This run uses the IHP SG13G2 PDK with a modified .lib file. The gates' delay, capacitance and power values were changed, so the results differ from those of the original IHP SG13G2. The other PDK files (.lef, .gds, wire RC) are unchanged.

===== src/rtl/lbp_pkg.sv =====
// Shared types and constants for the LBP min/max tracker.
// The optional error checker in the tracker is enabled by defining LBP_TRACKER_ERRCHK_EN.
package lbp_pkg;

  localparam int DATA_W      = 16;
  localparam int LAT_W       = 4;   // wide enough for a comparator latency of 1..15
  localparam int WIN_LEN_DEF = 16;
  localparam int CMP_LAT_DEF = 2;
  localparam int CNT_W_DEF   = 16;

  typedef enum logic [1:0] {
    IDLE = 2'd0,
    WAIT = 2'd1,
    DONE = 2'd2
  } state_t;

  // Window result as seen by the consumer; the count is carried separately
  // because its width follows the CNT_W parameter of each instance.
  typedef struct packed {
    logic [DATA_W-1:0] max_val;
    logic [DATA_W-1:0] min_val;
  } window_t;

endpackage


===== src/rtl/lbp_lat_timer.sv =====
// Loadable down-counter used to time the comparator flag latency.
// It counts down to zero and parks there; zero marks the flag-sampling cycle.
module lbp_lat_timer #(
  parameter int W = 4
) (
  input  logic         clk,
  input  logic         reset,
  input  logic         load,
  input  logic [W-1:0] load_val,
  output logic         zero
);

  logic [W-1:0] cnt_reg;

  // Load on request, otherwise decrement until zero is reached.
  always_ff @(posedge clk or negedge reset) begin
    if (!reset) begin
      cnt_reg <= '0;
    end else if (load) begin
      cnt_reg <= load_val;
    end else if (cnt_reg != '0) begin
      cnt_reg <= cnt_reg - W'(1);
    end
  end

  assign zero = (cnt_reg == '0);

endmodule


===== src/rtl/lbp_minmax_tracker.sv =====
// Initiator side of the pivot/min/max comparator interface.
// Tracks the running maximum/minimum of a window of WIN_LEN samples using an
// external comparator with CMP_LAT cycles of flag latency, then strobes the
// window result. Optional error checking: define LBP_TRACKER_ERRCHK_EN.
module lbp_minmax_tracker
  import lbp_pkg::*;
#(
  parameter int WIN_LEN = WIN_LEN_DEF,
  parameter int CMP_LAT = CMP_LAT_DEF,
  parameter int CNT_W   = CNT_W_DEF
) (
  input  logic              clk,
  input  logic              reset,
  input  logic              s_valid,
  input  logic [DATA_W-1:0] s_data,
  output logic              s_ready,
  input  logic              win_clr,
  output logic [DATA_W-1:0] Pivot_x,
  output logic [DATA_W-1:0] LBP1_max,
  output logic [DATA_W-1:0] LBP2_min,
  output logic              minmax_on,
  input  logic              LBP1_max_out,
  input  logic              LBP2_min_out,
  output logic              res_valid,
  output logic [DATA_W-1:0] res_max,
  output logic [DATA_W-1:0] res_min,
  output logic [CNT_W-1:0]  res_count
`ifdef LBP_TRACKER_ERRCHK_EN
  ,
  output logic              err_sticky,
  output logic [7:0]        err_cnt
`endif
);

  state_t            state_reg, state_next;
  logic [CNT_W-1:0]  count_reg, count_next;
  logic [DATA_W-1:0] pivot_reg, pivot_next;
  logic [DATA_W-1:0] max_reg, max_next;
  logic [DATA_W-1:0] min_reg, min_next;
  logic              on_reg, on_next;
  logic              ready_reg, ready_next;
  logic              res_valid_reg, res_valid_next;
  window_t           res_reg, res_next;
  logic [CNT_W-1:0]  res_count_reg, res_count_next;
  logic              lat_load;
  logic              lat_zero;
  logic              accept;

  // s_ready is registered so that it stays low throughout reset and only
  // rises on the first clock edge after release.
  assign accept = ready_reg & s_valid;

  lbp_lat_timer #(
    .W(LAT_W)
  ) u_lat (
    .clk     (clk),
    .reset   (reset),
    .load    (lat_load),
    .load_val(LAT_W'(CMP_LAT - 1)),
    .zero    (lat_zero)
  );

  // Next-state, datapath and result decode; win_clr overrides everything.
  always_comb begin
    state_next     = state_reg;
    count_next     = count_reg;
    pivot_next     = pivot_reg;
    max_next       = max_reg;
    min_next       = min_reg;
    on_next        = on_reg;
    lat_load       = 1'b0;
    res_next       = res_reg;
    res_count_next = res_count_reg;

    if (win_clr) begin
      state_next = IDLE;
      count_next = '0;
      on_next    = 1'b0;
    end else begin
      case (state_reg)
        IDLE: begin
          if (accept) begin
            if (count_reg == '0) begin
              // First sample seeds both extremes without a comparison.
              max_next   = s_data;
              min_next   = s_data;
              count_next = CNT_W'(1);
              if (WIN_LEN == 1) state_next = DONE;
            end else begin
              pivot_next = s_data;
              on_next    = 1'b1;
              lat_load   = 1'b1;
              state_next = WAIT;
            end
          end
        end
        WAIT: begin
          if (lat_zero) begin
            if (LBP1_max_out) max_next = pivot_reg;
            if (LBP2_min_out) min_next = pivot_reg;
            count_next = count_reg + CNT_W'(1);
            on_next    = 1'b0;
            state_next = (count_reg + CNT_W'(1) == CNT_W'(WIN_LEN)) ? DONE : IDLE;
          end
        end
        DONE: begin
          count_next = '0;
          state_next = IDLE;
        end
        default: begin
          state_next = IDLE;
        end
      endcase
    end

    ready_next     = (state_next == IDLE);
    res_valid_next = (state_next == DONE);
    if (state_next == DONE) begin
      res_next.max_val = max_next;
      res_next.min_val = min_next;
      res_count_next   = count_next;
    end
  end

  // State and datapath registers.
  always_ff @(posedge clk or negedge reset) begin
    if (!reset) begin
      state_reg     <= IDLE;
      count_reg     <= '0;
      pivot_reg     <= '0;
      max_reg       <= '0;
      min_reg       <= '0;
      on_reg        <= 1'b0;
      ready_reg     <= 1'b0;
      res_valid_reg <= 1'b0;
      res_reg       <= '0;
      res_count_reg <= '0;
    end else begin
      state_reg     <= state_next;
      count_reg     <= count_next;
      pivot_reg     <= pivot_next;
      max_reg       <= max_next;
      min_reg       <= min_next;
      on_reg        <= on_next;
      ready_reg     <= ready_next;
      res_valid_reg <= res_valid_next;
      res_reg       <= res_next;
      res_count_reg <= res_count_next;
    end
  end

  assign s_ready   = ready_reg;
  assign Pivot_x   = pivot_reg;
  assign LBP1_max  = max_reg;
  assign LBP2_min  = min_reg;
  assign minmax_on = on_reg;
  assign res_valid = res_valid_reg;
  assign res_max   = res_reg.max_val;
  assign res_min   = res_reg.min_val;
  assign res_count = res_count_reg;

`ifdef LBP_TRACKER_ERRCHK_EN
  logic       err_event;
  logic       err_sticky_reg;
  logic [7:0] err_cnt_reg;

  // Both flags at once is impossible for a healthy comparator, and an
  // inverted max/min pair means the registers have been corrupted.
  assign err_event = (state_reg == WAIT) &&
                     ((lat_zero && LBP1_max_out && LBP2_min_out) || (max_reg < min_reg));

  // Sticky error flag plus a saturating event counter; only reset clears them.
  always_ff @(posedge clk or negedge reset) begin
    if (!reset) begin
      err_sticky_reg <= 1'b0;
      err_cnt_reg    <= '0;
    end else if (err_event) begin
      err_sticky_reg <= 1'b1;
      if (err_cnt_reg != 8'hFF) err_cnt_reg <= err_cnt_reg + 8'd1;
    end
  end

  assign err_sticky = err_sticky_reg;
  assign err_cnt    = err_cnt_reg;
`endif

endmodule


===== config.mk =====
export PLATFORM = ihp-sg13g2
export DESIGN_NAME = lbp_minmax_tracker
export DESIGN_NICKNAME = d
export VERILOG_FILES = /design/src/rtl/lbp_pkg.sv /design/src/rtl/lbp_lat_timer.sv /design/src/rtl/lbp_minmax_tracker.sv
export SDC_FILE = /design/constraint.sdc
export NUM_CORES = 1
export LEC_CHECK = 0
export ABC_AREA = 0
export BUFFER_PORTS_ARGS = -buffer_cell sg13g2_buf_4
export CORE_ASPECT_RATIO = 1.4
export CORE_MARGIN = 20
export CORE_UTILIZATION = 55
export CTS_CLUSTER_DIAMETER = 80
export CTS_CLUSTER_SIZE = 5
export DETAILED_ROUTE_END_ITERATION = 7
export LIB_FILES = /design/modified/sg13g2_stdcell_typ_1p20V_25C.lib
export PLACE_DENSITY = 0.81
export SYNTH_ARGS = -nofsm -noshare
export SYNTH_HDL_FRONTEND = slang
export SYNTH_SLANG_ARGS = --single-unit

===== constraint.sdc =====
create_clock -name clk -period 2.49 [get_ports clk]
set_input_delay 0.1245 -clock clk [delete_from_list [all_inputs] [get_ports clk]]
set_output_delay 0.1245 -clock clk [all_outputs]
set_load 0.05 [all_outputs]

===== ihp-sg13g2_excerpts/config.mk =====
# Excerpt of ihp-sg13g2/config.mk
# The design's config.mk overrides what is set with ?=.
export DONT_USE_CELLS += \
sg13g2_lgcp_1 \
sg13g2_sighold \
sg13g2_slgcp_1 \
sg13g2_dfrbp_2
export CORE_MARGIN ?= 17.5
export PLACE_DENSITY ?= 0.65
export MIN_ROUTING_LAYER    ?= Metal2
export MAX_ROUTING_LAYER    ?= Metal5

===== ihp-sg13g2_excerpts/tech.lef =====
# Excerpt of ihp-sg13g2/lef/sg13g2_tech.lef
LAYER Metal2
  TYPE ROUTING ;
  DIRECTION VERTICAL ;
  PITCH 0.48 ;
  WIDTH 0.20 ;
END Metal2
LAYER Metal3
  TYPE ROUTING ;
  DIRECTION HORIZONTAL ;
  PITCH 0.42 ;
  WIDTH 0.20 ;
END Metal3
LAYER Metal4
  TYPE ROUTING ;
  DIRECTION VERTICAL ;
  PITCH 0.48 ;
  WIDTH 0.20 ;
END Metal4
LAYER Metal5
  TYPE ROUTING ;
  DIRECTION HORIZONTAL ;
  PITCH 0.42 ;
  WIDTH 0.20 ;
END Metal5
# Excerpt of ihp-sg13g2/lef/sg13g2_stdcell.lef
SITE CoreSite
  CLASS CORE ;
  SIZE 0.48 BY 3.78 ;
END CoreSite

===== ihp-sg13g2_excerpts/setRC.tcl =====
# Excerpt of ihp-sg13g2/setRC.tcl
# kohm/um and pF/um, for estimates until the routed wires are extracted.
set_layer_rc -layer Metal2 -resistance 2.53519E-03 -capacitance 1.69121E-04
set_layer_rc -layer Metal3 -resistance 1.54329E-03 -capacitance 1.82832E-04
set_layer_rc -layer Metal4 -resistance 6.31424E-04 -capacitance 1.66454E-04
set_layer_rc -layer Metal5 -resistance 6.84051E-04 -capacitance 8.57431E-05
set_wire_rc -signal -resistance 2.07259E-03 -capacitance 1.73072E-04
set_wire_rc -clock -resistance 2.48603E-03 -capacitance 1.44812E-04

===== ihp-sg13g2_excerpts/modified/cells.lib =====
/* Modified .lib (not the original IHP SG13G2 values) */
/* An excerpt, not the whole library; the values are the modified ones that the flow read. It holds,
   for a selection of cell families, the type with the most instances after synthesis (run 1). It
   also covers part of the worst setup path after layout (run 1). Some of that path's arcs have
   their delay table, with only the index points near the path's slews and loads. Of an arc's
   conditions, only those that set its delay on the path are kept. Further tables are examples, with
   their first few index points only. Everything else is left out. */
/* /design/modified/sg13g2_stdcell_typ_1p20V_25C.lib (modified) */
library (sg13g2_stdcell_typ_1p20V_25C) {
  delay_model : table_lookup;
  capacitive_load_unit (1,pf);
  leakage_power_unit : "1pW";
  time_unit : "1ns";
  voltage_unit : "1V";
  nom_voltage : 1.2;
  power_lut_template (POWER_7x7ds1) {
    variable_1 : input_transition_time;
    variable_2 : total_output_net_capacitance;
  }
  lu_table_template (TIMING_DELAY_7x7ds1) {
    variable_1 : input_net_transition;
    variable_2 : total_output_net_capacitance;
  }
  power_lut_template (passive_POWER_7x1ds1) {
    variable_1 : input_transition_time;
  }
  cell (sg13g2_a21oi_1) {
    area : 9.072;
    cell_leakage_power : 195.756;
    pin (Y) {
      direction : "output";
      function : "!((A1*A2)+B1)";
    }
    pin (A1) {
      direction : "input";
      capacitance : 0.0022303;
    }
    pin (A2) {
      direction : "input";
      capacitance : 0.00225662;
    }
    pin (B1) {
      direction : "input";
      capacitance : 0.00212993;
    }
  }
  cell (sg13g2_a221oi_1) {
    area : 14.5152;
    pin (Y) {
      direction : "output";
      function : "!((A1*A2)+(B1*B2)+C1)";
      timing () {
        related_pin : "B1";
        timing_sense : negative_unate;
        timing_type : combinational;
        when : "(A1 * !A2 * B2 * !C1)";
        cell_rise (TIMING_DELAY_7x7ds1) {
          index_1 ("0.0966, 0.174, 0.3294");
          index_2 ("0.039, 0.0648");
          values ( \
            "0.380564, 0.56734", \
            "0.402141, 0.589205", \
            "0.445768, 0.633502" \
          );
        }
      }
    }
    pin (A1) {
      direction : "input";
      capacitance : 0.00219525;
    }
    pin (A2) {
      direction : "input";
      capacitance : 0.00222183;
    }
    pin (B1) {
      direction : "input";
      capacitance : 0.00216415;
    }
    pin (B2) {
      direction : "input";
      capacitance : 0.00223524;
    }
    pin (C1) {
      direction : "input";
      capacitance : 0.00211337;
    }
  }
  cell (sg13g2_and2_1) {
    area : 9.072;
    cell_leakage_power : 297.238;
    pin (X) {
      direction : "output";
      function : "(A*B)";
      timing () {
        related_pin : "A";
        timing_sense : positive_unate;
        timing_type : combinational;
        cell_rise (TIMING_DELAY_7x7ds1) {
          index_1 ("0.0186, 0.0966, 0.174");
          index_2 ("0.001, 0.0234, 0.039");
          values ( \
            "0.0967943, 0.19722, 0.261026", \
            "0.143791, 0.245638, 0.309333", \
            "0.174632, 0.277685, 0.34171" \
          );
        }
      }
    }
    pin (A) {
      direction : "input";
      capacitance : 0.00203405;
    }
    pin (B) {
      direction : "input";
      capacitance : 0.0020289;
    }
  }
  cell (sg13g2_buf_1) {
    area : 7.2576;
    cell_leakage_power : 220.634;
    pin (X) {
      direction : "output";
      function : "A";
      timing () {
        related_pin : "A";
        timing_sense : positive_unate;
        timing_type : combinational;
        cell_rise (TIMING_DELAY_7x7ds1) {
          index_1 ("0.0186, 0.0966, 0.174");
          index_2 ("0.039, 0.0648, 0.108");
          values ( \
            "0.13188, 0.19158, 0.291304", \
            "0.160086, 0.219693, 0.31957", \
            "0.177905, 0.237612, 0.337355" \
          );
        }
      }
    }
    pin (A) {
      direction : "input";
      capacitance : 0.00255763;
    }
  }
  cell (sg13g2_dfrbpq_1) {
    area : 48.9888;
    cell_leakage_power : 714.722;
    pin (Q) {
      direction : "output";
      function : "IQ";
      timing () {
        related_pin : "CLK";
        timing_sense : non_unate;
        timing_type : rising_edge;
        cell_rise (TIMING_DELAY_7x7ds1) {
          index_1 ("0.0186, 0.0966");
          index_2 ("0.0234, 0.039");
          values ( \
            "0.301316, 0.360226", \
            "0.353195, 0.412262" \
          );
        }
      }
    }
    pin (CLK) {
      direction : "input";
      capacitance : 0.0026312;
      internal_power () {
        rise_power (passive_POWER_7x1ds1) {
          index_1 ("0.0186, 0.0966, 0.174");
          values ( \
            "0.0128143, 0.0123662, 0.0123968" \
          );
        }
      }
    }
    pin (D) {
      direction : "input";
      capacitance : 0.00134864;
    }
    pin (RESET_B) {
      direction : "input";
      capacitance : 0.00483233;
    }
    ff (IQ,IQN) {
      clear : "RESET_B'";
      clocked_on : "CLK";
      next_state : "D";
    }
  }
  cell (sg13g2_inv_1) {
    area : 5.4432;
    cell_leakage_power : 91.3546;
    pin (Y) {
      direction : "output";
      function : "!(A)";
      timing () {
        related_pin : "A";
        timing_sense : negative_unate;
        timing_type : combinational;
        cell_rise (TIMING_DELAY_7x7ds1) {
          index_1 ("0.0186, 0.0966, 0.174");
          index_2 ("0.001, 0.0234");
          values ( \
            "0.0271454, 0.112064", \
            "0.0525801, 0.16814", \
            "0.0652863, 0.21256" \
          );
        }
      }
    }
    pin (A) {
      direction : "input";
      capacitance : 0.0031542;
    }
  }
  cell (sg13g2_mux2_1) {
    area : 18.144;
    cell_leakage_power : 440.947;
    pin (X) {
      direction : "output";
      function : "(!S*A0)+(S*A1)";
      timing () {
        related_pin : "S";
        timing_sense : negative_unate;
        timing_type : combinational;
        when : "(A0 * !A1)";
        cell_fall (TIMING_DELAY_7x7ds1) {
          index_1 ("0.0966, 0.174");
          index_2 ("0.001, 0.0234");
          values ( \
            "0.151353, 0.209437", \
            "0.170074, 0.228055" \
          );
        }
      }
      internal_power () {
        related_pin : "S";
        rise_power (POWER_7x7ds1) {
          index_1 ("0.0186, 0.0966, 0.174");
          index_2 ("0.001, 0.0234");
          values ( \
            "0.0124352, 0.0129566", \
            "0.01231, 0.012805", \
            "0.0122673, 0.0126653" \
          );
        }
      }
    }
    pin (A0) {
      direction : "input";
      capacitance : 0.00269713;
    }
    pin (A1) {
      direction : "input";
      capacitance : 0.00279807;
    }
    pin (S) {
      direction : "input";
      capacitance : 0.0048988;
    }
  }
  cell (sg13g2_nand3_1) {
    area : 9.072;
    pin (Y) {
      direction : "output";
      function : "!(A*B*C)";
      timing () {
        related_pin : "C";
        timing_sense : negative_unate;
        timing_type : combinational;
        cell_fall (TIMING_DELAY_7x7ds1) {
          index_1 ("0.174, 0.3294, 0.6408, 1.263");
          index_2 ("0.001, 0.0234, 0.039");
          values ( \
            "0.113873, 0.285209, 0.39312", \
            "0.140504, 0.336789, 0.450917", \
            "0.175251, 0.422222, 0.549969", \
            "0.217873, 0.553698, 0.708306" \
          );
        }
      }
    }
    pin (A) {
      direction : "input";
      capacitance : 0.00325414;
    }
    pin (B) {
      direction : "input";
      capacitance : 0.00340072;
    }
    pin (C) {
      direction : "input";
      capacitance : 0.00336646;
    }
  }
  cell (sg13g2_nand4_1) {
    area : 10.8864;
    cell_leakage_power : 192.301;
    pin (Y) {
      direction : "output";
      function : "!(A*B*C*D)";
      timing () {
        related_pin : "D";
        timing_sense : negative_unate;
        timing_type : combinational;
        cell_fall (TIMING_DELAY_7x7ds1) {
          index_1 ("0.0966, 0.174");
          index_2 ("0.0234, 0.039, 0.0648");
          values ( \
            "0.330583, 0.4707, 0.702009", \
            "0.357317, 0.498048, 0.729321" \
          );
        }
      }
    }
    pin (A) {
      direction : "input";
      capacitance : 0.00324426;
    }
    pin (B) {
      direction : "input";
      capacitance : 0.00340168;
    }
    pin (C) {
      direction : "input";
      capacitance : 0.00342285;
    }
    pin (D) {
      direction : "input";
      capacitance : 0.00338925;
    }
  }
  cell (sg13g2_nor2_1) {
    area : 7.2576;
    cell_leakage_power : 169.164;
    pin (Y) {
      direction : "output";
      function : "!(A+B)";
    }
    pin (A) {
      direction : "input";
      capacitance : 0.00340556;
    }
    pin (B) {
      direction : "input";
      capacitance : 0.00326935;
    }
  }
  cell (sg13g2_nor4_2) {
    area : 21.7728;
    pin (Y) {
      direction : "output";
      function : "!(A+B+C+D)";
      timing () {
        related_pin : "A";
        timing_sense : negative_unate;
        timing_type : combinational;
        cell_rise (TIMING_DELAY_7x7ds1) {
          index_1 ("0.174, 0.3294, 0.6408");
          index_2 ("0.001, 0.0468");
          values ( \
            "0.179377, 0.505035", \
            "0.205846, 0.54519", \
            "0.236616, 0.612672" \
          );
        }
      }
    }
    pin (A) {
      direction : "input";
      capacitance : 0.00644995;
    }
    pin (B) {
      direction : "input";
      capacitance : 0.00640322;
    }
    pin (C) {
      direction : "input";
      capacitance : 0.00635271;
    }
    pin (D) {
      direction : "input";
      capacitance : 0.00619805;
    }
  }
  cell (sg13g2_o21ai_1) {
    area : 9.072;
    cell_leakage_power : 317.866;
    pin (Y) {
      direction : "output";
      function : "!((A1+A2)*B1)";
      timing () {
        related_pin : "A1";
        timing_sense : negative_unate;
        timing_type : combinational;
        cell_rise (TIMING_DELAY_7x7ds1) {
          index_1 ("0.0186, 0.0966");
          index_2 ("0.001, 0.0234, 0.039");
          values ( \
            "0.0942465, 0.315314, 0.466687", \
            "0.134441, 0.361005, 0.512778" \
          );
        }
      }
      internal_power () {
        related_pin : "B1";
        rise_power (POWER_7x7ds1) {
          index_1 ("0.0186, 0.0966");
          index_2 ("0.001, 0.0234");
          values ( \
            "0.00284813, 0.00371182", \
            "0.0025902, 0.00331488" \
          );
        }
      }
    }
    pin (A1) {
      direction : "input";
      capacitance : 0.00252866;
    }
    pin (A2) {
      direction : "input";
      capacitance : 0.00250545;
    }
    pin (B1) {
      direction : "input";
      capacitance : 0.00240722;
    }
  }
  cell (sg13g2_or3_1) {
    area : 12.7008;
    cell_leakage_power : 301.15;
    pin (X) {
      direction : "output";
      function : "(A+B+C)";
      timing () {
        related_pin : "A";
        timing_sense : positive_unate;
        timing_type : combinational;
        cell_rise (TIMING_DELAY_7x7ds1) {
          index_1 ("0.0186, 0.0966, 0.174");
          index_2 ("0.001, 0.0234");
          values ( \
            "0.0522907, 0.10708", \
            "0.085408, 0.140516", \
            "0.107924, 0.163916" \
          );
        }
      }
    }
    pin (A) {
      direction : "input";
      capacitance : 0.00204944;
    }
    pin (B) {
      direction : "input";
      capacitance : 0.00199683;
    }
    pin (C) {
      direction : "input";
      capacitance : 0.00189843;
    }
  }
  cell (sg13g2_xor2_1) {
    area : 14.5152;
    cell_leakage_power : 308.644;
    pin (X) {
      direction : "output";
      function : "(A^B)";
      timing () {
        related_pin : "A";
        timing_sense : non_unate;
        timing_type : combinational;
        cell_rise (TIMING_DELAY_7x7ds1) {
          index_1 ("0.0186, 0.0966");
          index_2 ("0.001, 0.0234, 0.039");
          values ( \
            "0.0669479, 0.21736, 0.320378", \
            "0.0995671, 0.255094, 0.358447" \
          );
        }
      }
    }
    pin (A) {
      direction : "input";
      capacitance : 0.00620489;
    }
    pin (B) {
      direction : "input";
      capacitance : 0.00554646;
    }
  }
}

# results with the modified .lib
== The excerpt's cells in the synthesized netlist (run 1) ==
{| class="wikitable"
|+ Instances and area
! cell type !! number !! total area (µm²)
|-
| dfrbpq_1 || 120 || 5878.7
|-
| inv_1 || 58 || 315.7
|-
| mux2_1 || 53 || 961.6
|-
| o21ai_1 || 44 || 399.2
|-
| buf_1 || 40 || 290.3
|-
| a21oi_1 || 34 || 308.4
|-
| nor2_1 || 33 || 239.5
|-
| nand4_1 || 26 || 283.0
|-
| and2_1 || 22 || 199.6
|-
| a221oi_1 || 20 || 290.3
|-
| or3_1 || 18 || 228.6
|-
| nand3_1 || 7 || 63.5
|-
| nor4_2 || 3 || 65.3
|-
| xor2_1 || 2 || 29.0
|-
| other types (15) || 89 || 943.5
|-
| all cells || 569 || 10496.3
|}

== Slew, load and delay along the final worst setup path (run 1) ==
With extracted wires. A load is pins plus wire; the timer also models wire resistance, so a delay can differ from the table's value at that load.

* Kind: register to register
* Clock arrival at the launching flip-flop: 0.3081 ns

{| class="wikitable"
|+ Arc by arc
! cell type !! timing arc !! transitions !! wire delay to the input (ns) !! input transition (ns) !! fanout !! load capacitance (pF) !! cell delay (ns)
|-
| dfrbpq_1 || CLK -> Q || rise -> rise || 0.0000 || 0.0193 || 7 || 0.0290 || 0.3227
|-
| nand4_1 || D -> Y || rise -> fall || 0.0004 || 0.1675 || 4 || 0.0272 || 0.3891
|-
| nor4_2 || A -> Y || fall -> rise || 0.0006 || 0.3667 || 5 || 0.0274 || 0.4070
|-
| nand3_1 || C -> Y || rise -> fall || 0.0007 || 0.3407 || 2 || 0.0061 || 0.1870
|-
| a221oi_1 || B1 -> Y || fall -> rise || 0.0000 || 0.1143 || 4 || 0.0432 || 0.4153
|-
| buf_2 || A -> X || rise -> rise || 0.0011 || 0.4792 || 4 || 0.0278 || 0.1854
|-
| buf_1 || A -> X || rise -> rise || 0.0006 || 0.0649 || 7 || 0.0474 || 0.1673
|-
| mux2_1 || S -> X || rise -> fall || 0.0009 || 0.1641 || 1 || 0.0069 || 0.1830
|}

* Arrival time: 2.5692 ns
* Data required time: 2.6336 ns
* Setup slack: 0.0644 ns

# results with the modified .lib
==> flow_summary.toml, run 1 <==
[power_and_ir_drop]
ir_worst_vdd_mv = 11.3
p_leak_nw = 813
power_density_nw_per_um2 = 700

[global_route]
grt_pass1_vias = 5124
antenna_found_initial = 0
grt_pass1_wl_um = 38500
gr-usage-all-layers_pct = 10.9
gr-total-overflow = 0
grt_max_degree = 17

[layout]
layout_common_cells = "dfrbpq_1, buf_4, buf_1"
regArea_um2 = 5880
finalInstanceArea_um2 = 14100
nets = 795
syn_to_final_growth_pct = 34.2
diodes = 0
multi_input_comb_area_um2 = 3880
n_fill_cell = 704
drive_gt1_share_pct = 23.6

[placement]
finalWeightedCongestion = 0.586
io_buffers = 120
dp_slack_ns = 0.252
dpl.hpwl_um = 19100
place_area_um2 = 12300

[critical_path]
cp.arrival_ns = 2.57
start_kind = "register"
cp_slowest_cell = "a221oi_1"
slowest_delay_ns = 0.42
worstSetupEndpointType = "register"
crit_chain = "nand4_1 -> nor4_2 -> nand3_1 -> a221oi_1 -> buf_2 -> buf_1 -> mux2_1"
path_max_fanout = 7
crit_path_start = "count_reg[2]"
worstSetupPathType = "reg2reg"
reg2reg_from = "count_reg[2]"
critPathBufInv = 2
required_ns = 2.63
cpLargestDelayFamily = "simple AND/OR/NAND/NOR gates"

[drt]
ant_nets = 0
drc = 0
routed_wl_um = 25700
first_pass_iters = 4
metal3_length_um = 10200
via_count = 5228
drt-initial-drc-count = 469
vias_per_cell = 6.71
wl_per_cell_um = 33.0
metal4WireLength_um = 2050
wirelength_metal2_um = 13400

[die]
core_um2 = 18400
io_pins = 121
initial_core_util_pct = 56.9
die_x_um = 157
die_h_um = 203
die_area_um2 = 31900
num_rows = 42
nWellTaps = 0

[sta]
rsz0062_at_grt = "false"
fin_crit_sh_pct = 97.4
timing.final.ws_setup_ns = 0.0644
worst_pin_slew_ns = 0.479
setup_viol = 0
clock_skew_ns = 0.00928
drv_fanout = 1
tns_ns = 0
hold_viol_final = 0
clock.fmax_ghz = 0.412
slew_headroom_pct = 80.9
finalMaxSlewViolations = 0
period_needed_ns = 2.43
hold_ws_ns = 0.00973

[clock_network]
cts_resized = 0
clock_latency_ns = 0.31
clk_pin_slew_worst_paths_ns = 0.02
cts_buffer_depth = 3
cts_max_level = 5
cts_tree = "done"
postCtsSetupBuffers = 0
cts-root-buf = "buf_8"
cts_sinks = 120
cts_made_buffers = 49

[synthesis]
synth_seq_cells = 120
ys_seq_area_share_pct = 56.0
netlist_instances = 569
synth_cell_type_count = 29
synth_top_flop_cell = "dfrbpq_1"
netlist_area_um2 = 10500
postSynthNetCount = 591
synth_area_per_cell_um2 = 18.4
yosysWarnings = 1

[min_path]
min_path_type = "in2reg"
worstHoldStart = "s_data[10]"

[outcome]
status = "finished, violations left"
violations = "fanout limit"

[job]
maxCapViolCount = 0
## stage by stage
| stage | power, mW | utilization [%] | std cells |
|---|---|---|---|
| after detailed placement | 6.23 | 66.8 | 710 |
| after floorplan | 5.22 | - | 569 |
| after global placement | 6.18 | 66.8 | 710 |
| final | 9.86 | 76.4 | 779 |
| after CTS | 9.86 | 76.3 | 778 |
| after global routing | 10.1 | 76.4 | 779 |
## routing by layer
layer | share of wire [%] | up-vias | GRT usage [%]
Metal1 | - | 2511 | -
Metal2 | 52 | 2427 | 29.3
Metal3 | 40 | 286 | 15.1
Metal4 | 8.0 | 4 | 0.535
Metal5 | 0.082 | - | 0
## worst paths after layout
path	endpoint	slack [ns]	depth (start not counted)
min reg2reg	res_count[4]	0.37	1
max	res_min[7]	0.06	7
max reg2reg	res_min[7]	0.06	7
min	Pivot_x[10]	0.01	2
min in group asynchronous	res_min[13]	0.04	1
max in group asynchronous	count_reg[11]	1.79	4
## repair_timing
item,CTS,global route
endpoints found under the hold margin,11,1
setup endpoints to repair,0,5
hold buffers,11,1
## logic make-up after synthesis
| family | share of synthesized area (%) |
|---|---|
| and+or+nand+nor | 17.6 |
| DFF | 56.0 |
| buffers and inverters | 7.07 |
| AOI/OAI and AO/OA | 9.75 |
| muxes | 9.16 |
| xor gates and xnor gates | 0.415 |
## worst reg2reg max path, stage by stage (launching register included)
cell      delay, ns
dfrbpq_1       0.32
nand4_1        0.39
nor4_2         0.41
nand3_1        0.19
a221oi_1       0.42
buf_2          0.19
buf_1          0.17
mux2_1         0.18
## cell usage after synthesis, drive strengths merged, types with 3 or more instances
library cell  instances  share of area, %
o21ai                44               3.8
nor2                 33               2.3
and2                 22               1.9
or3                  18               2.2
or4                   3              0.41
nand2                18               1.2
nand4                26               2.7
and3                  4              0.48
nor4                 21               2.5
buf                  47               4.1
a221oi               20               2.8
nor3                  8              0.76
mux2                 53               9.2
a21oi                34               2.9
or2                   5              0.43
nor2b                18               1.6
nand3                 7              0.61
inv                  58               3.0
dfrbpq              120                56
## power by group
group / switching [mW] / internal [mW]
registers: 0.297 / 3.71
clock network: 0.781 / 2.82
logic: 1.22 / 1.03
total: 2.30 / 7.56
## area by class of cell
type / count / share of cell area (%)
Clock buffer: 57 / 11.2
Inverter: 58 / 2.24
Multi-Input combinational cell: 344 / 27.5
Sequential cell: 120 / 41.7
Timing Repair Buffer: 200 / 17.3
(Power assumes the default switching activity.)
==> run 2: changes to the inputs <==
--- a/config.mk
+++ b/config.mk
@@ -14,7 +14,7 @@
 export CTS_CLUSTER_SIZE = 5
 export DETAILED_ROUTE_END_ITERATION = 7
 export LIB_FILES = /design/modified/sg13g2_stdcell_typ_1p20V_25C.lib
-export PLACE_DENSITY = 0.81
+export PLACE_DENSITY_LB_ADDON = 0.2
 export SYNTH_ARGS = -nofsm -noshare
 export SYNTH_HDL_FRONTEND = slang
 export SYNTH_SLANG_ARGS = --single-unit
# results with the modified .lib
==> run 2 against run 1 <==
The flow still finishes with violations (fanout limit). Sequential power about the same. Register-to-register slack better by 0.25 ns. Clock skew decreased by 0.0030 ns. Largest power group unchanged.
==> flow_summary.toml, run 2 (synthesis gave the netlist of run 1 again) <==
[power_and_ir_drop]
comb_power_share_pct = 22.7
p_clk_share_pct = 36.8
pwr-share-seq_pct = 40.5
power_density_nw_per_um2 = 699
ir_worst_vdd_mv = 8.34
switchingPower_mw = 2.29
p_leak_nw = 813
sw_frac_of_total_pct = 23.3
p_int_mw = 7.56

[min_path]
min_path_type = "in2reg"
hold-path-cell-count = 2
min_to = "Pivot_x[6]"
worstHoldStart = "s_data[6]"

[layout]
final_util_pct = 76.5
nets = 797
multi_input_comb_area_um2 = 3880
n_fill_cell = 706
regArea_um2 = 5880
drive_gt1_share_pct = 23.2
syn_to_final_growth_pct = 34.3
layout_common_cells = "dfrbpq_1, buf_4, buf_1"
finalInstanceArea_um2 = 14100
diodes = 0

[placement]
place_area_um2 = 12300
io_buffers = 120
dpl.hpwl_um = 18400
finalWeightedCongestion = 0.567

[sta]
clock_skew_ns = 0.00631
setup_viol = 0
slew_headroom_pct = 78.6
period_needed_ns = 2.17
hold_viol_final = 0
hold_ws_ns = 0.0141
finalMaxSlewViolations = 0
fin_crit_sh_pct = 87.3
rsz0062_at_grt = "false"
tns_ns = 0
worst_pin_slew_ns = 0.537
clock.fmax_ghz = 0.460
drv_fanout = 1

[outcome]
violations = "fanout limit"
status = "finished, violations left"

[die]
core_um2 = 18400
io_pins = 121
nWellTaps = 0
initial_core_util_pct = 56.9
die_x_um = 157
die_area_um2 = 31900
die_h_um = 203
num_rows = 42

[critical_path]
worstRegToRegCells = 8
reg2reg_slack_ns = 0.32
r2r_end = "res_count[4]"
start_kind = "register"
cp_slowest_cell = "nor4_2"
worstSetupPathType = "reg2reg"
slowest_delay_ns = 0.36
reg2reg_from = "count_reg[2]"
crit_chain = "nand4_1 -> nor4_2 -> nand3_1 -> a221oi_1 -> buf_1 -> buf_1 -> buf_1 -> or2_1"
required_ns = 2.64
path_common_cell = "buf_1"
worstSetupEndpointType = "register"
path_max_fanout = 8
cp.arrival_ns = 2.32

[clock_network]
clk_pin_slew_worst_paths_ns = 0.02
cts_sinks = 120
cts_buffer_depth = 3
cts-root-buf = "buf_8"
cts_max_level = 5
clock_latency_ns = 0.31
cts_resized = 0
cts_tree = "done"
cts_made_buffers = 49
postCtsSetupBuffers = 0

[drt]
first_pass_iters = 5
ant_nets = 0
drt-initial-drc-count = 344
wl_per_cell_um = 32.3
vias_per_cell = 6.58
via_count = 5139
drc = 0
routed_wl_um = 25200

[global_route]
grt_pass1_wl_um = 38000
grt_max_degree = 17
gr-usage-all-layers_pct = 10.7
grt_pass1_vias = 5090
gr-total-overflow = 0
antenna_found_initial = 0

[job]
maxCapViolCount = 0
run 2: layout make-up:
type | count | area share, %
Inverter | 58 | 2.24
Multi-Input combinational cell | 344 | 27.5
Clock buffer | 57 | 11.2
Timing Repair Buffer | 202 | 17.4
Sequential cell | 120 | 41.7
run 2: worst max-delay path by stage:
stage                   end          from
6_report       res_count[4]  count_reg[2]
5_1_grt        res_count[3]  count_reg[2]
4_1_cts        res_count[4]  count_reg[2]
3_5_place_dp   res_count[3]  count_reg[2]
3_3_place_gp   res_count[4]  count_reg[2]
2_1_floorplan   res_max[15]  count_reg[2]
run 2: layer usage:
metal	routed length (um)	global-route usage (%)
Metal2	13500	28.7
Metal3	10300	14.9
Metal4	1410	0.704
Metal5	0	0
run 2: what timing repair did:
item                                   4_1_cts  5_1_grt
hold buffers                                12        1
setup endpoints to repair                    0        0
endpoints found under the hold margin       12        1
run 2: critical path, delay by kind of cell, from the launching register on:
family	cells	cell delay, ns
AO/OA/AOI/OAI	1	0.18
buffers and inverters	3	0.53
AND/OR/NAND/NOR	4	0.98
flip-flops	1	0.32
run 2: metrics by stage:
step | setup slack (ns) | cells | total power [mW]
final | 0.317 | 781 | 9.85
after CTS | 0.332 | 780 | 9.86
after floorplan | 0.826 | 569 | 5.22
after global placement | 0.471 | 711 | 6.17
after detailed placement | 0.347 | 711 | 6.20
after global routing | 0.187 | 781 | 10.1
run 2: power groups by stage:
stage	combinational (mW)	sequential [mW]	clock, mW
2_1_floorplan	0.682	4.54	0
3_3_place_gp	2.17	4.00	0
3_5_place_dp	2.19	4.01	0
4_1_cts	2.23	4.00	3.63
5_1_grt	2.36	4.03	3.73
6_report	2.24	4.00	3.62
==> run 3: changes to the inputs <==
--- a/config.mk
+++ b/config.mk
@@ -15,6 +15,7 @@
 export DETAILED_ROUTE_END_ITERATION = 7
 export LIB_FILES = /design/modified/sg13g2_stdcell_typ_1p20V_25C.lib
 export PLACE_DENSITY_LB_ADDON = 0.2
+export REMOVE_ABC_BUFFERS = 1
 export SYNTH_ARGS = -nofsm -noshare
 export SYNTH_HDL_FRONTEND = slang
 export SYNTH_SLANG_ARGS = --single-unit
# results with the modified .lib
==> run 3 against run 2 <==
The flow still finishes with violations (fanout limit). Final cell count is 0.64% higher. Global-route usage hardly changed. Die area stayed put. Sequential cell count stayed put. Utilization is 0.16 points higher. Clock skew hardly changed. Sequential share of layout area is 0.086 points lower. Worst hold slack better by 0.0018 ns. Non-clock buffer count is 5 higher. Critical path type unchanged.
==> flow_summary.toml, run 3 (synthesis gave the netlist of run 1 again) <==
[outcome]
status = "finished, violations left"
violations = "fanout limit"

[critical_path]
path_max_fanout = 8
reg2reg_slack_ns = 0.29
worstSetupEndpointType = "register"
slowest_delay_ns = 0.39
r2r_end = "res_min[14]"
critPathCapture = "res_min[14]"
cpLargestDelayFamily = "simple AND/OR/NAND/NOR gates"
worstRegToRegCells = 8
crit_path_start = "count_reg[2]"
reg2reg_from = "count_reg[2]"
cp.arrival_ns = 2.34
start_kind = "register"
worstSetupPathType = "reg2reg"
crit_chain = "nand4_1 -> nor4_2 -> nand3_1 -> a221oi_1 -> buf_1 -> buf_1 -> buf_1 -> mux2_1"
cp.depth = 8
critPathBufInv = 3
required_ns = 2.63
cp_slowest_cell = "nand4_1"
path_common_cell = "buf_1"

[global_route]
grt_max_degree = 17
grt_pass1_vias = 5236
gr-total-overflow = 0
antenna_found_initial = 0
grt_pass1_wl_um = 38500
gr-usage-all-layers_pct = 10.7

[placement]
dp_cells = 717
finalWeightedCongestion = 0.525
dpl.hpwl_um = 17900
io_buffers = 120
dp_slack_ns = 0.331

[power_and_ir_drop]
ir_worst_vdd_mv = 14.0
power_density_nw_per_um2 = 699
power_mw = 9.88
p_leak_nw = 799

[clock_network]
cts_made_buffers = 49
cts_buffer_depth = 3
cts_tree = "done"
cts_resized = 0
postCtsSetupBuffers = 0
clock_latency_ns = 0.31
cts-root-buf = "buf_8"
cts_max_level = 5
clk_pin_slew_worst_paths_ns = 0.02
cts_sinks = 120
hold_buffers = 11

[sta]
clock.fmax_ghz = 0.455
clock_skew_ns = 0.00650
fin_crit_sh_pct = 88.3
period_needed_ns = 2.20
slew_headroom_pct = 77.7
timing.final.ws_setup_ns = 0.293
finalMaxSlewViolations = 0
tns_ns = 0
setup_viol = 0
rsz0062_at_grt = "false"
worst_pin_slew_ns = 0.558
drv_fanout = 1
hold_ws_ns = 0.0159
hold_viol_final = 0

[drt]
first_pass_iters = 5
ant_nets = 0
routed_wl_um = 25300
via_count = 5218
drc = 0
drt-initial-drc-count = 295
vias_per_cell = 6.64
wl_per_cell_um = 32.1

[die]
nWellTaps = 0
die_h_um = 203
die_x_um = 157
num_rows = 42
initial_core_util_pct = 56.9
io_pins = 121
die_area_um2 = 31900
core_um2 = 18400

[layout]
nets = 802
syn_to_final_growth_pct = 34.6
layout_common_cells = "dfrbpq_1, buf_4, buf_1"
final_cells = 786
drive_gt1_share_pct = 23.2
diodes = 0

[job]
maxCapViolCount = 0

[min_path]
min_path_type = "in2reg"
## run 3: cell types whose count changed in the layout (fill, tap and decap cells not counted), sizes merged
cell | previous run | this run
dlygate4sd3 | 13 | 12
buf | 246 | 252
## run 3: worst min path at each step
| stage | start | to | cells past startpoint | slack [ns] |
|---|---|---|---|---|
| after floorplan | win_clr | count_reg[10] | 1 | 0.19 |
| after global placement | s_data[5] | Pivot_x[5] | 2 | 0.31 |
| after detailed placement | s_data[11] | Pivot_x[11] | 2 | 0.31 |
| after CTS | s_data[7] | Pivot_x[7] | 2 | 0.0002 |
| after global routing | s_data[15] | Pivot_x[15] | 2 | 0.001 |
| final | s_data[1] | Pivot_x[1] | 2 | 0.02 |
## run 3: where the power goes
part | internal, mW | switching [mW] | total, mW
Combinational | 1.04 | 1.23 | 2.27
Sequential | 3.71 | 0.283 | 3.99
Clock | 2.82 | 0.798 | 3.62
## run 3: metal layers
metal | up-vias | wire (um) | share of wire (%) | GRT usage (%)
Metal3 | 201 | 10700 | 42 | 15.8
Metal1 | 2530 | - | - | -
Metal5 | - | 24 | 0.095 | 0
Metal2 | 2481 | 13300 | 53 | 27.7
Metal4 | 6 | 1260 | 5.0 | 0.464
## run 3: cell type report
class                   count  area (um2)
flip-flops and latches    120        5880
inverters                  58         316
multi-input cells         344        3880
fillers                   727        4310
repair buffers            207        2480
clock buffers              57        1580
## run 3: per-stage QoR
step / instance area (um2) / utilization [%]
6_report: 14100 / 76.6
5_1_grt: 14100 / 76.6
4_1_cts: 14100 / 76.5
3_5_place_dp: 12400 / 67.0
3_3_place_gp: 12400 / 67.0
2_1_floorplan: 10100 / -
